## src/rtl/dmem_arbiter.sv

```systemverilog
// dmem_arbiter: shares one single-ported data memory between the core
// load/store port (requester 0) and the loader/debug port (requester 1).
// Round-robin grant with burst hold and a forced hand-over after
// MAX_BURST beats when the other side is waiting.
// Optional build macro DMEM_ARB_STATS_EN adds per-requester beat counters
// and a waiting-cycle counter; arbitration is identical either way.
module dmem_arbiter #(
   parameter int AW        = 8,
   parameter int DW        = 16,
   parameter int MAX_BURST = 4
) (
   input  logic          clk,
   input  logic          sys_rst,
   input  logic          req0,
   input  logic          we0,
   input  logic [AW-1:0] addr0,
   input  logic [DW-1:0] wdata0,
   input  logic          req1,
   input  logic          we1,
   input  logic [AW-1:0] addr1,
   input  logic [DW-1:0] wdata1,
   output logic          gnt0,
   output logic          gnt1,
   output logic [DW-1:0] rdata0,
   output logic [DW-1:0] rdata1,
   output logic          rvalid0,
   output logic          rvalid1,
   output logic          mem_en,
   output logic          mem_we,
   output logic [AW-1:0] mem_addr,
   output logic [DW-1:0] mem_wdata,
   input  logic [DW-1:0] mem_rdata
`ifdef DMEM_ARB_STATS_EN
   ,
   output logic [15:0]   beats0,
   output logic [15:0]   beats1,
   output logic [15:0]   wait_cyc
`endif
);

   typedef enum logic [1:0] {
      ST_IDLE = 2'd0,
      ST_G0   = 2'd1,
      ST_G1   = 2'd2
   } state_t;

   // Counter only needs to reach MAX_BURST; it saturates there.
   localparam int CW = (MAX_BURST < 1) ? 1 : $clog2(MAX_BURST + 1);
   localparam logic [CW-1:0] CNT_MAX = CW'(MAX_BURST);

   // Saturating increment of the burst counter.
   function automatic logic [CW-1:0] cnt_sat_inc(input logic [CW-1:0] v);
      if (v >= CNT_MAX) begin
         return CNT_MAX;
      end
      return v + CW'(1);
   endfunction

   state_t          state_q, state_d;
   logic [CW-1:0]   cnt_q, cnt_d;
   logic            last_q, last_d;     // 1 = requester 1 was granted last
   logic            rvalid0_q, rvalid0_d;
   logic            rvalid1_q, rvalid1_d;
   logic [DW-1:0]   rhold0_q, rhold0_d;
   logic [DW-1:0]   rhold1_q, rhold1_d;

   logic            beat0;
   logic            beat1;
   logic [CW-1:0]   cnt_inc;

   assign gnt0  = (state_q == ST_G0);
   assign gnt1  = (state_q == ST_G1);
   assign beat0 = req0 && gnt0;
   assign beat1 = req1 && gnt1;
   assign cnt_inc = cnt_sat_inc(cnt_q);

   // Memory port mux: driven from the beating requester, all zero otherwise.
   always_comb begin
      mem_en    = 1'b0;
      mem_we    = 1'b0;
      mem_addr  = '0;
      mem_wdata = '0;
      if (beat0) begin
         mem_en    = 1'b1;
         mem_we    = we0;
         mem_addr  = addr0;
         mem_wdata = wdata0;
      end else if (beat1) begin
         mem_en    = 1'b1;
         mem_we    = we1;
         mem_addr  = addr1;
         mem_wdata = wdata1;
      end
   end

   // Next-state, burst count and last-granted pointer.
   always_comb begin
      state_d = state_q;
      cnt_d   = cnt_q;
      last_d  = last_q;
      case (state_q)
         ST_IDLE: begin
            cnt_d = '0;
            if (req0 && req1) begin
               state_d = last_q ? ST_G0 : ST_G1;
            end else if (req0) begin
               state_d = ST_G0;
            end else if (req1) begin
               state_d = ST_G1;
            end
         end
         ST_G0: begin
            if (!req0) begin
               cnt_d   = '0;
               state_d = req1 ? ST_G1 : ST_IDLE;
            end else if (req1 && (cnt_inc == CNT_MAX)) begin
               cnt_d   = '0;
               state_d = ST_G1;
            end else begin
               cnt_d = cnt_inc;
            end
         end
         ST_G1: begin
            if (!req1) begin
               cnt_d   = '0;
               state_d = req0 ? ST_G0 : ST_IDLE;
            end else if (req0 && (cnt_inc == CNT_MAX)) begin
               cnt_d   = '0;
               state_d = ST_G0;
            end else begin
               cnt_d = cnt_inc;
            end
         end
         default: begin
            state_d = ST_IDLE;
            cnt_d   = '0;
         end
      endcase
      // Pointer follows every fresh entry into a grant state.
      if ((state_d == ST_G0) && (state_q != ST_G0)) begin
         last_d = 1'b0;
      end else if ((state_d == ST_G1) && (state_q != ST_G1)) begin
         last_d = 1'b1;
      end
   end

   // Read return: rvalid follows a read beat by one cycle and is tied to the
   // requester that issued the beat, even if the grant has since moved on.
   always_comb begin
      rvalid0_d = beat0 && !we0;
      rvalid1_d = beat1 && !we1;
      rhold0_d  = rvalid0_q ? mem_rdata : rhold0_q;
      rhold1_d  = rvalid1_q ? mem_rdata : rhold1_q;
   end

   // Memory data arrives in the rvalid cycle itself, so it is forwarded
   // directly then and held from the capture register afterwards.
   assign rvalid0 = rvalid0_q;
   assign rvalid1 = rvalid1_q;
   assign rdata0  = rvalid0_q ? mem_rdata : rhold0_q;
   assign rdata1  = rvalid1_q ? mem_rdata : rhold1_q;

   // Arbiter and read-return state registers.
   always_ff @(posedge clk or negedge sys_rst) begin
      if (!sys_rst) begin
         state_q   <= ST_IDLE;
         cnt_q     <= '0;
         last_q    <= 1'b1;
         rvalid0_q <= 1'b0;
         rvalid1_q <= 1'b0;
         rhold0_q  <= '0;
         rhold1_q  <= '0;
      end else begin
         state_q   <= state_d;
         cnt_q     <= cnt_d;
         last_q    <= last_d;
         rvalid0_q <= rvalid0_d;
         rvalid1_q <= rvalid1_d;
         rhold0_q  <= rhold0_d;
         rhold1_q  <= rhold1_d;
      end
   end

   // Only one beat per cycle exists, so two read returns cannot coincide.
   a_rvalid_onehot: assert property (@(posedge clk) disable iff (!sys_rst)
      !(rvalid0_q && rvalid1_q));

`ifdef DMEM_ARB_STATS_EN
   logic [15:0] beats0_q, beats0_d;
   logic [15:0] beats1_q, beats1_d;
   logic [15:0] wait_cyc_q, wait_cyc_d;

   // Saturating 16-bit increment for the waiting-cycle counter.
   function automatic logic [15:0] sat_inc16(input logic [15:0] v);
      return (v == 16'hFFFF) ? v : v + 16'd1;
   endfunction

   // Beat counters wrap; waiting counter saturates, one count per cycle.
   always_comb begin
      beats0_d   = beat0 ? beats0_q + 16'd1 : beats0_q;
      beats1_d   = beat1 ? beats1_q + 16'd1 : beats1_q;
      wait_cyc_d = wait_cyc_q;
      if ((req0 && !gnt0) || (req1 && !gnt1)) begin
         wait_cyc_d = sat_inc16(wait_cyc_q);
      end
   end

   // Statistics registers.
   always_ff @(posedge clk or negedge sys_rst) begin
      if (!sys_rst) begin
         beats0_q   <= '0;
         beats1_q   <= '0;
         wait_cyc_q <= '0;
      end else begin
         beats0_q   <= beats0_d;
         beats1_q   <= beats1_d;
         wait_cyc_q <= wait_cyc_d;
      end
   end

   assign beats0   = beats0_q;
   assign beats1   = beats1_q;
   assign wait_cyc = wait_cyc_q;
`endif

endmodule

```

## config.mk

```make
export PLATFORM = ihp-sg13g2
export DESIGN_NAME = dmem_arbiter
export DESIGN_NICKNAME = d
export VERILOG_FILES = /design/src/rtl/dmem_arbiter.sv
export SDC_FILE = /design/constraint.sdc
export NUM_CORES = 1
export LEC_CHECK = 0
export ABC_AREA = 1
export BUFFER_PORTS_ARGS = -buffer_cell sg13g2_buf_2
export CAP_MARGIN = 20
export CORE_MARGIN = 22
export CORE_UTILIZATION = 48
export CTS_BUF_LIST = sg13g2_buf_8 sg13g2_buf_16
export CTS_CLUSTER_DIAMETER = 50
export DETAILED_ROUTE_END_ITERATION = 8
export PLACE_DENSITY = 0.87
export SLEW_MARGIN = 20
export SYNTH_ARGS = -nofsm -noshare
export SYNTH_HDL_FRONTEND = slang
export SYNTH_SLANG_ARGS = --single-unit
```

## constraint.sdc

```tcl
create_clock -name clk -period 1.9 [get_ports clk]
set_input_delay 0 -clock clk [delete_from_list [all_inputs] [get_ports clk]]
set_output_delay 0 -clock clk [all_outputs]
set_load 0.05 [all_outputs]
```

* After elaboration in Yosys (flattened, before gate mapping)
Index checks and enable logic that the tools add are counted.
** Word-level totals
- Register bits :: 40
- Bits of input ports :: 70
- Output and inout bits :: 62
- Logic and storage cells :: 60
** Cells by class
- $add $sub $neg :: 1
- Order comparisons :: 1
- Eq/ne operators :: 7
- Muxes and demuxes :: 31
- Reduce and logical (&&, ||, !) cells :: 13
** Operator list (number)
- $mux W16 :: 4
- $mux W2 :: 9
- $mux W3 :: 6
- $mux W8 :: 2
- $logic_and A1 B1 Y1 :: 9
- $mux W1 :: 8
- $pmux W2 S3 :: 1
- $pmux W3 S2 :: 1
- $eq A2 B1 Y1 const B :: 2
- $eq A2 B2 Y1 const B :: 2
- $add A3 B1 Y3 const B :: 1
- $eq A3 B3 Y1 const B :: 1
- $ge A3 B3 Y1 const B :: 1
- $logic_not A1 Y1 :: 2
- $logic_not A2 Y1 :: 1
- $ne A2 B1 Y1 const B :: 1
- $ne A2 B2 Y1 const B :: 1
- $reduce_bool A2 Y1 :: 1

* Depth between registers and ports, before layout
Gate-level depths: netlist of the first run.
- Word-level depth :: 12
- Mapped depth :: 8
- Depth with buffers taken out :: 8

* Worst setup path before layout of the first run
Ideal clock, no wire load.
- Path type :: register to output
- Start :: reg state_q[1]
- End :: out mem_wdata[10]
- Arrival time :: 1169 ps
- Slack :: 731 ps
- Stages on the path, launching flop included :: 6
- Path buffers :: 1
- Cells stage by stage :: dfrbpq_1 -> inv_4 -> nor2_2 -> nand2_2 -> buf_2 -> o21ai_1
** Between the ends
- Cells in the longest elaborated chain, start to end :: 4
- Elaborated cells between the ends (all ways) :: 6
** Ends and longest elaborated chain
- from (decl) :: RTL line 59 : state_t state_q, state_d;
- from (signal assigned) :: RTL line 174 : state_q <= state_d;
- $eq A2 B2 Y1 :: RTL line 72 : assign gnt1 = (state_q == ST_G1);
- via gnt1 :: RTL line 23 : output logic gnt1,
- $logic_and A1 B1 Y1 :: RTL line 74 : assign beat1 = req1 && gnt1;
- $mux W16 :: RTL line 88 : end else if (beat1) begin
- $mux W16 :: RTL line 83 : if (beat0) begin
- to (decl) :: RTL line 31 : output logic [DW-1:0] mem_wdata,
The timed path passes the listed nets, and every way through them passes these cells.

* Worst setup path after layout of the first run
- Start :: reg state_q[0]
- End :: out mem_addr[3]
** Between the ends
- Cells in the longest elaborated chain, start to end :: 4
- Elaborated cells between the ends (all ways) :: 6
** Ends and longest elaborated chain
- $eq A2 B2 Y1 :: RTL line 72
- $logic_and A1 B1 Y1 :: RTL line 74
- $mux W8 :: RTL line 88
- $mux W8 (*) :: RTL line 83
- to (decl) :: RTL line 30 : output logic [AW-1:0] mem_addr,
Mark *: on every way between the ends. The rest lies on a longest branch, timed or not.

==> results of run 1 <==
-- per-stage QoR --
| step | utilization [%] | cells | hold slack [ns] | setup WS [ns] | area, um2 |
|---|---|---|---|---|---|
| after floorplan | - | 199 | 0.05585 | 0.7309 | 3551 |
| after global placement | 66.51 | 337 | 0.1288 | 0.8609 | 4752 |
| after detailed placement | 66.51 | 337 | 0.1310 | 0.7827 | 4752 |
| after CTS | 69.93 | 348 | 0.007129 | 0.5950 | 4997 |
| after global routing | 69.93 | 348 | 0.02544 | 0.4830 | 4997 |
| final | 69.93 | 348 | 0.01502 | 0.6098 | 4997 |
-- worst reg2reg max path: cells and delay by family, from the launching register on --
family                 cells  stage delay, ns
flip-flops                 1            0.23
buffers and inverters      2            0.23
AO/OA/AOI/OAI              1            0.05
AND/OR/NAND/NOR            4            0.39
-- kinds of logic (layout without fill, tap and decap cells) --
family / count (synthesis) / count (layout) / synth area share [%]
flops: 40 / 40 / 55.19
buf+inv: 42 / 191 / 8.227
compound gates: 30 / 30 / 7.971
mux: 32 / 32 / 16.35
simple gates: 55 / 55 / 12.26
-- routing by layer --
layer | wire, um | track usage (%)
Metal5 | 0 | 0
Metal4 | 87 | 0
Metal3 | 4625 | 13.26
Metal2 | 4720 | 17.42
-- area by class of cell --
type	count	area (um2)	share of cell area, %
repair buffers	148	1335	26.72
inverters	34	190.5	3.813
multi-input cells	117	1299	26.00
clock buffers	9	212.3	4.248
flip-flops and latches	40	1960	39.22
-- what timing repair did --
item | in CTS | in global routing
hold buffers | 2 | 0
endpoints found under the hold margin | 2 | 0
setup endpoints to repair | 0 | 0
-- Yosys cell counts (all sizes together) --
| cell type | n |
|---|---|
| a221oi | 1 |
| nand2 | 41 |
| buf | 8 |
| nand3 | 3 |
| mux2 | 32 |
| o21ai | 26 |
| nor2 | 8 |
| a21oi | 3 |
| dfrbpq | 40 |
| inv | 34 |
| nor2b | 1 |
| nor3 | 2 |
-- registers in the layout (all words and copies together) (netlist names) --
name / cells
state_q: 2
rhold0_q: 16
cnt_q: 3
rvalid0: 1
rvalid1: 1
last_q: 1
rhold1_q: 16
-- placed cells by master (no fill, tap or decap) --
cell type / n
dlygate4sd3_1: 2
nor2_2: 4
inv_1: 33
buf_1: 12
a21oi_2: 1
nand3_1: 3
a221oi_1: 1
mux2_1: 32
nor2_1: 4
nor3_1: 2
inv_4: 1
buf_2: 134
nor2b_1: 1
dfrbpq_1: 40
a21oi_1: 2
nand2_2: 3
buf_8: 9
o21ai_1: 26
nand2_1: 38
-- path summary, 6_finish.rpt --
path	startpoint	to	slack, ns	cells after the start
max	state_q[0]	mem_addr[3]	0.61	7
min	req0	cnt_q[2]	0.02	2
max in group asynchronous	sys_rst	last_q	1.24	4
min in group asynchronous	sys_rst	rhold0_q[6]	0.08	1
min reg2reg	cnt_q[2]	cnt_q[0]	0.26	1
max reg2reg	state_q[0]	cnt_q[1]	0.88	7
-- power groups by stage --
stage	Combinational [mW]	Sequential (mW)	Clock, mW
finish	1.86	1.75	0.545
global route	1.97	1.78	0.579
CTS	1.88	1.76	0.558
detailed placement	1.86	1.77	0
global placement	1.84	1.75	0
floorplan	1.32	1.74	0
==> results.json, run 1 <==
{
  "dp_hpwl_mm": 8.057,
  "cts_made_buffers": 9,
  "cp_common_cell": "buf_1",
  "grt_max_degree": 9,
  "finalClockSkew_ns": 0.001581,
  "avgSynthCellArea_um2": 17.84,
  "synth.area.top_cells": "dfrbpq_1 55%, mux2_1 16%, nand2_1 7.8%",
  "grt_remaining_overflow": 0,
  "rows": 22,
  "crit_required_ns": 1.90,
  "finalMaxSlewViolations": 0,
  "syn-num-nets": 269,
  "critPathSlowestCell": "dfrbpq_1",
  "synthesis.area_mm2": 0.003551,
  "coreArea_mm2": 0.007145,
  "start_util_pct": 49.70,
  "post-cts-setup-buffers": 0,
  "min_path_type": "in -> reg",
  "fp.dieArea_mm2": 0.01690,
  "routedWlPerCell_um": 27.11,
  "fmax_ghz": 0.7751,
  "rsz0062_at_grt": "no",
  "io_pins": 132,
  "crit_type": "reg -> out",
  "syn_to_final_growth_pct": 40.73,
  "crit_arrival_ns": 1.29,
  "power_per_cell_area_mw_per_mm2": 832.0,
  "p_sw_mw": 1.577,
  "startpoint_type": "register",
  "drv_cap": 0,
  "power.internal_mw": 2.580,
  "critPathCaptureType": "output port",
  "antenna_left": 0,
  "irDropWorstVdd_uv": 4970,
  "antenna_found_initial": 0,
  "max_stage_delay_ns": 0.23,
  "drc": 0,
  "worst_pin_slew_ns": 0.2331,
  "crit_fanout": 8,
  "leakagePower_nw": 175.9,
  "ctsResizeCount": 0,
  "grt_pass1_vias": 1920,
  "ys_seq_area_share_pct": 55.19,
  "n_fill_cell": 328,
  "yosys.area.top_type": "dfrbpq_1",
  "cts.sinks": 40,
  "timing.final.crit_share_pct": 67.90,
  "synthDistinctLibCells": 17,
  "final_layout_size_suffix_gt1_share_pct": 43.68,
  "num_antenna_cells": 0,
  "vias": 1795,
  "fin_nets": 420,
  "drtIter0Drc": 102,
  "wirelength_mm": 9.433,
  "port_buffers": 131,
  "synth_top_area_share_pct": 55.19,
  "fp.dieW_um": 130.0,
  "combPwrFrac_pct": 44.7,
  "root_buffer": "buf_8",
  "p_sw_share_pct": 37.93,
  "dr.pass1.iters": 4,
  "cp_cell_sequence": "nand2_2 -> nor2_2 -> buf_1 -> buf_1 -> nand2_1 -> o21ai_1 -> buf_2",
  "status": "finished clean",
  "vias_per_cell": 5.158,
  "finalHoldViolCount": 0,
  "setup_viol": 0,
  "routabilityCongestion": 0.6214,
  "power_frac_seq_pct": 42.2,
  "clkPwrFrac_pct": 13.1,
  "taps": 0,
  "grt_use_total_pct": 7.556,
  "drv_fanout": 0,
  "slew_headroom_pct": 90.70,
  "synth_seq_cells": 40,
  "synth_warnings": 1,
  "critPathTopFamily": "buffers and inverters",
  "grt_pass1_wl_mm": 13.91,
  "clockBufferDepth": 2,
  "clk_pin_slew_ns": 0.03,
  "fin_crit_ns": 1.290,
  "total_power_mw": 4.158,
  "cts_tree": "done",
  "htreeDepth": 3,
  "synth_cells": 199,
  "die_y_um": 130.0,
  "path_buf_inv": 3,
  "tns_ns": 0,
  "clk_latency_ns": 0.16
}
No activity file was read; power rests on OpenSTA's default activity.
==> run 2: changes to the inputs <==
CORE_UTILIZATION = 45   (was 48)
PLACE_DENSITY = 0.82   (was 0.87)
clock period = 1.2 ns   (was 1.9 ns; I/O delays follow)
==> run 2 against run 1 <==
- combinational power is 61% higher
- highest routed layer unchanged
- critical path type unchanged
- non-clock buffer count is 7 higher
- global-route usage is 0.55 points lower
- sequential share of layout area is 0.73 points lower
- clock power is 57% higher
- critical path depth stayed put
- sequential cell count stayed put
- routed wire length is 2.7% lower
- cell count is 2.0% higher
- setup slack worse by 0.50 ns
==> results.json, run 2 (synthesis results as in run 1) <==
{
  "taps": 0,
  "clk_pin_slew_ns": 0.03,
  "clockBufferDepth": 2,
  "crit_fanout": 8,
  "htreeDepth": 3,
  "grt_max_degree": 9,
  "root_buffer": "buf_8",
  "antenna_found_initial": 0,
  "start_util_pct": 46.24,
  "num_antenna_cells": 0,
  "crit_type": "reg -> out",
  "grt_pass1_wl_mm": 13.10,
  "total_power_mw": 6.615,
  "drc": 0,
  "r2r_start": "state_q[0]",
  "rsz0062_at_grt": "no",
  "routabilityCongestion": 0.6325,
  "wirelength_mm": 9.183,
  "drtIter0Drc": 72,
  "setup_slack_ns": 0.1132,
  "hold_ws_ns": 0.01719,
  "timing.final.crit_share_pct": 90.56,
  "post_dp_cell_area_mm2": 0.004788,
  "routedWlPerCell_um": 25.87,
  "fin_nets": 427,
  "rows": 23,
  "cts_tree": "done",
  "layout_commonest_cell": "buf_2",
  "die_y_um": 132.8,
  "grt_remaining_overflow": 0,
  "crit_required_ns": 1.20,
  "fin_crit_ns": 1.087,
  "power_per_cell_area_mw_per_mm2": 1298,
  "dp_hpwl_mm": 7.904,
  "drv_fanout": 0,
  "cp_cell_sequence": "nand2_2 -> nor2_2 -> buf_8 -> buf_4 -> nand2_1 -> o21ai_1 -> buf_4",
  "slew_headroom_pct": 91.38,
  "clk_latency_ns": 0.16,
  "irDropWorstVdd_uv": 10240,
  "status": "finished clean",
  "grt_pass1_vias": 1839,
  "vias_per_cell": 4.915,
  "wl_metal4_um": 70,
  "fp.dieArea_mm2": 0.01764,
  "drv_cap": 0,
  "crit_path_end": "mem_addr[2]",
  "fp.dieW_um": 132.8,
  "final_layout_size_suffix_gt1_share_pct": 43.94,
  "grt_use_total_pct": 7.006,
  "syn_to_final_growth_pct": 43.54,
  "drt-metal2-wl_mm": 4.418,
  "crit_arrival_ns": 1.09,
  "critPathSlowestCell": "dfrbpq_1",
  "finalClockSkew_ns": 0.001464,
  "cts_made_buffers": 9,
  "leakagePower_nw": 204.1,
  "port_buffers": 131,
  "cts.sinks": 40,
  "metal3WireLength_mm": 4.694,
  "timing.rr.end": "cnt_q[1]",
  "antenna_left": 0,
  "io_pins": 132,
  "cp_common_cell": "buf_4",
  "dr.pass1.iters": 4,
  "coreArea_mm2": 0.007679,
  "vias": 1745,
  "fmax_ghz": 0.9202,
  "worst_pin_slew_ns": 0.2162,
  "reg_top3": "rhold0_q: 16 flops, rhold1_q: 16 flops, cnt_q: 3 flops",
  "post-place-ws_ns": 0.1518,
  "finalHoldViolCount": 0,
  "tns_ns": 0,
  "min_path_type": "in -> reg",
  "worst_r2r_path_depth": 7,
  "max_stage_delay_ns": 0.22,
  "r2r_slack_ns": 0.36,
  "startpoint_type": "register",
  "layout_common_cells": "131 x buf_2, 39 x dfrbpq_1, 38 x nand2_1",
  "finalMaxSlewViolations": 0,
  "critPathCaptureType": "output port",
  "stdcell_area_mm2": 0.005097,
  "crit_start": "state_q[0]",
  "setup_viol": 0
}
## run 2: cell types whose count changed in the layout (fill, tap and decap cells not counted)
cell | before | now
buf_8 | 9 | 10
buf_2 | 134 | 131
dfrbpq_2 | 0 | 1
buf_1 | 12 | 16
dfrbpq_1 | 40 | 39
buf_4 | 0 | 5
## run 2: layout make-up
cell class / instances / area, um2
Sequential cell: 40 / 1961
Timing Repair Buffer: 155 / 1433
Clock buffer: 9 / 212.3
Multi-Input combinational cell: 117 / 1299
Fill cell: 374 / 2582
Inverter: 34 / 190.5
## run 2: repair_timing
item | 4_1_cts | 5_1_grt
hold endpoints to repair | 2 | 0
setup buffers | 0 | 3
hold buffers | 2 | 0
pin swaps | 0 | 2
setup endpoints to repair | 8 | 14
gates resized for setup | 3 | 6
## run 2: how the worst min path moves through the flow
| stage | startpoint | to | slack, ns | cells past startpoint |
|---|---|---|---|---|
| after floorplan | we1 | rvalid1 | 0.06 | 1 |
| after global placement | we1 | rvalid1 | 0.13 | 2 |
| after detailed placement | we1 | rvalid1 | 0.13 | 2 |
| after CTS | req0 | cnt_q[2] | 0.01 | 2 |
| after global routing | req0 | cnt_q[2] | 0.01 | 2 |
| final | req0 | cnt_q[2] | 0.02 | 2 |
## run 2: per-stage QoR
| stage | util, % | std cells |
|---|---|---|
| 2_1_floorplan | - | 199 |
| 3_3_place_gp | 62.36 | 341 |
| 3_5_place_dp | 62.36 | 341 |
| 4_1_cts | 65.71 | 352 |
| 5_1_grt | 66.38 | 355 |
| 6_report | 66.38 | 355 |
## run 2: per-layer routing
layer	up-vias	track usage (%)	share of wire, %
Metal5	-	0	0
Metal2	751	15.51	48
Metal1	980	-	-
Metal4	0	0	0.76
Metal3	14	12.76	51
## run 2: critical path, delay by kind of cell (launching register included)
kind            cells  cell delay (ns)
compound gates      1             0.06
buf+inv             3             0.38
simple gates        3             0.26
flops               1             0.22
## run 2: report_power, final
part	switching (mW)	internal (mW)	total [mW]
sequential	0.133	2.64	2.77
clock	0.304	0.549	0.853
combinational	2.04	0.949	2.99
total	2.48	4.14	6.61
==> run 3: changes to the inputs <==
ABC_CLOCK_PERIOD_IN_PS = 1200   (was default)
CORE_MARGIN = default   (was 22)
==> run 3 against run 2 <==
- power down 0.89%
- cell area down 1.4%
- count of clock-buffer cells in the layout unchanged
- setup slack worse by 0.0034 ns
- cell count down 1.1%
- sequential power about the same
- register-to-register slack about the same
- largest power group unchanged
- clock power up 2%
- combinational power down 2%
- sequential cell count unchanged
- critical endpoint is now mem_addr[7]
==> results.json, run 3 (synthesis results as in run 1) <==
{
  "status": "finished clean",
  "fin_crit_ns": 1.090,
  "reg_top3": "rhold0_q: 16 flops, rhold1_q: 16 flops, cnt_q: 3 flops",
  "metal4_usage_pct": 0,
  "r2r_slack_ns": 0.37,
  "dp_hpwl_mm": 7.355,
  "hp-start": "req0",
  "rsz0062_at_grt": "no",
  "grt_use_total_pct": 7.573,
  "port_buffers": 131,
  "final_core_util_pct": 65.48,
  "drtIter0Drc": 73,
  "irDropWorstVdd_uv": 7228,
  "crit_required_ns": 1.20,
  "clk_latency_ns": 0.16,
  "finalClockSkew_ns": 0.001057,
  "drc": 0,
  "crit_fanout": 8,
  "start_util_pct": 46.24,
  "worst_pin_slew_ns": 0.2094,
  "clockBufferDepth": 2,
  "coreArea_mm2": 0.007679,
  "layout_commonest_cell": "buf_2",
  "rows": 23,
  "grt_max_degree": 9,
  "grt_most_used_layer": "Metal2",
  "post-place-ws_ns": 0.2382,
  "io_pins": 132,
  "fin_nets": 423,
  "r2r_start": "state_q[1]",
  "setup_slack_ns": 0.1098,
  "layout_common_cells": "135 x buf_2, 40 x dfrbpq_1, 38 x nand2_1",
  "grt_pass1_wl_mm": 12.87,
  "min_path_type": "in -> reg",
  "clk_pin_slew_ns": 0.03,
  "antenna_left": 0,
  "gr-usage-metal2_pct": 17.65,
  "leakagePower_nw": 205.8,
  "cts.sinks": 40,
  "wirelength_mm": 8.637,
  "vias_per_cell": 5.063,
  "grt_pass1_vias": 1915,
  "cts_tree": "done",
  "worst_r2r_path_depth": 8,
  "crit_type": "reg -> out",
  "root_buffer": "buf_8",
  "crit_arrival_ns": 1.09,
  "syn_to_final_growth_pct": 41.59,
  "die_y_um": 123.8,
  "critPathCaptureType": "output port",
  "slew_headroom_pct": 91.65,
  "drv_fanout": 0,
  "min_to": "cnt_q[2]",
  "fp.dieArea_mm2": 0.01533,
  "routedWlPerCell_um": 24.61,
  "tns_ns": 0,
  "htreeDepth": 3,
  "num_antenna_cells": 0,
  "drv_cap": 0,
  "fp.dieW_um": 123.8,
  "finalHoldViolCount": 0,
  "power_per_cell_area_mw_per_mm2": 1304,
  "setup_viol": 0,
  "finalMaxSlewViolations": 0,
  "fmax_ghz": 0.9173,
  "final_layout_size_suffix_gt1_share_pct": 43.87,
  "routabilityCongestion": 0.6118,
  "vias": 1777,
  "timing.rr.end": "cnt_q[1]",
  "cts_made_buffers": 9,
  "grtUsagemetal3_pct": 13.17,
  "timing.final.crit_share_pct": 90.85,
  "dr.pass1.iters": 4,
  "antenna_found_initial": 0,
  "startpoint_type": "register",
  "taps": 0,
  "min_path_cells": 2,
  "grt_remaining_overflow": 0
}
-- run 3: changes by cell type in the layout (fill, tap and decap cells not counted) --
cell      before  now
buf_4          5    1
buf_1         16   13
dfrbpq_2       1    0
buf_8         10    9
dfrbpq_1      39   40
buf_2        131  135
-- run 3: layout make-up --
cell class                      instances  area (um2)
Multi-Input combinational cell        117        1299
Clock buffer                            9       212.3
Fill cell                             371        2651
Timing Repair Buffer                  151        1366
Sequential cell                        40        1960
Inverter                               34       190.5
-- run 3: worst max-delay path, stage by stage, from the launching register on --
cell      delay (ns)
dfrbpq_1        0.21
inv_4           0.04
nand2_2         0.08
nor2_2          0.14
buf_2           0.15
nand2_1         0.07
o21ai_1         0.05
buf_2           0.17
-- run 3: worst max-delay path by stage --
stage / start / end / slack [ns] / depth (start not counted)
5_1_grt: state_q[1] / mem_wdata[10] / 0.004 / 6
3_3_place_gp: state_q[1] / mem_wdata[4] / 0.28 / 7
2_1_floorplan: state_q[1] / mem_wdata[10] / 0.03 / 5
3_5_place_dp: state_q[1] / mem_addr[7] / 0.24 / 7
4_1_cts: state_q[1] / mem_addr[7] / 0.05 / 7
6_report: state_q[1] / mem_addr[7] / 0.11 / 7
-- run 3: metrics by stage --
step	hold slack, ns	area, um2	power [mW]	std cells
2_1_floorplan	0.05585	3551	4.841	199
3_3_place_gp	0.1361	4779	5.670	340
3_5_place_dp	0.1358	4779	5.723	340
4_1_cts	0.01828	5024	6.602	351
5_1_grt	0.03251	5028	6.813	351
6_report	0.02326	5028	6.556	351
-- run 3: report_power, final --
group	switching, mW	total [mW]	internal, mW
Combinational	2.01	2.92	0.911
Clock	0.317	0.866	0.549
Sequential	0.133	2.77	2.64
-- run 3: per-layer routing --
metal	wire (um)	vias up
Metal5	0	-
Metal4	119	0
Metal3	4301	24
Metal2	4216	778
Metal1	-	975
-- run 3: repair_timing --
| item | in CTS | in global routing |
|---|---|---|
| gates resized for setup | 0 | 2 |
| hold buffers | 2 | 0 |
| hold endpoints to repair | 2 | 0 |
| setup buffers | 0 | 0 |
| endpoints found under the setup margin | 0 | 12 |
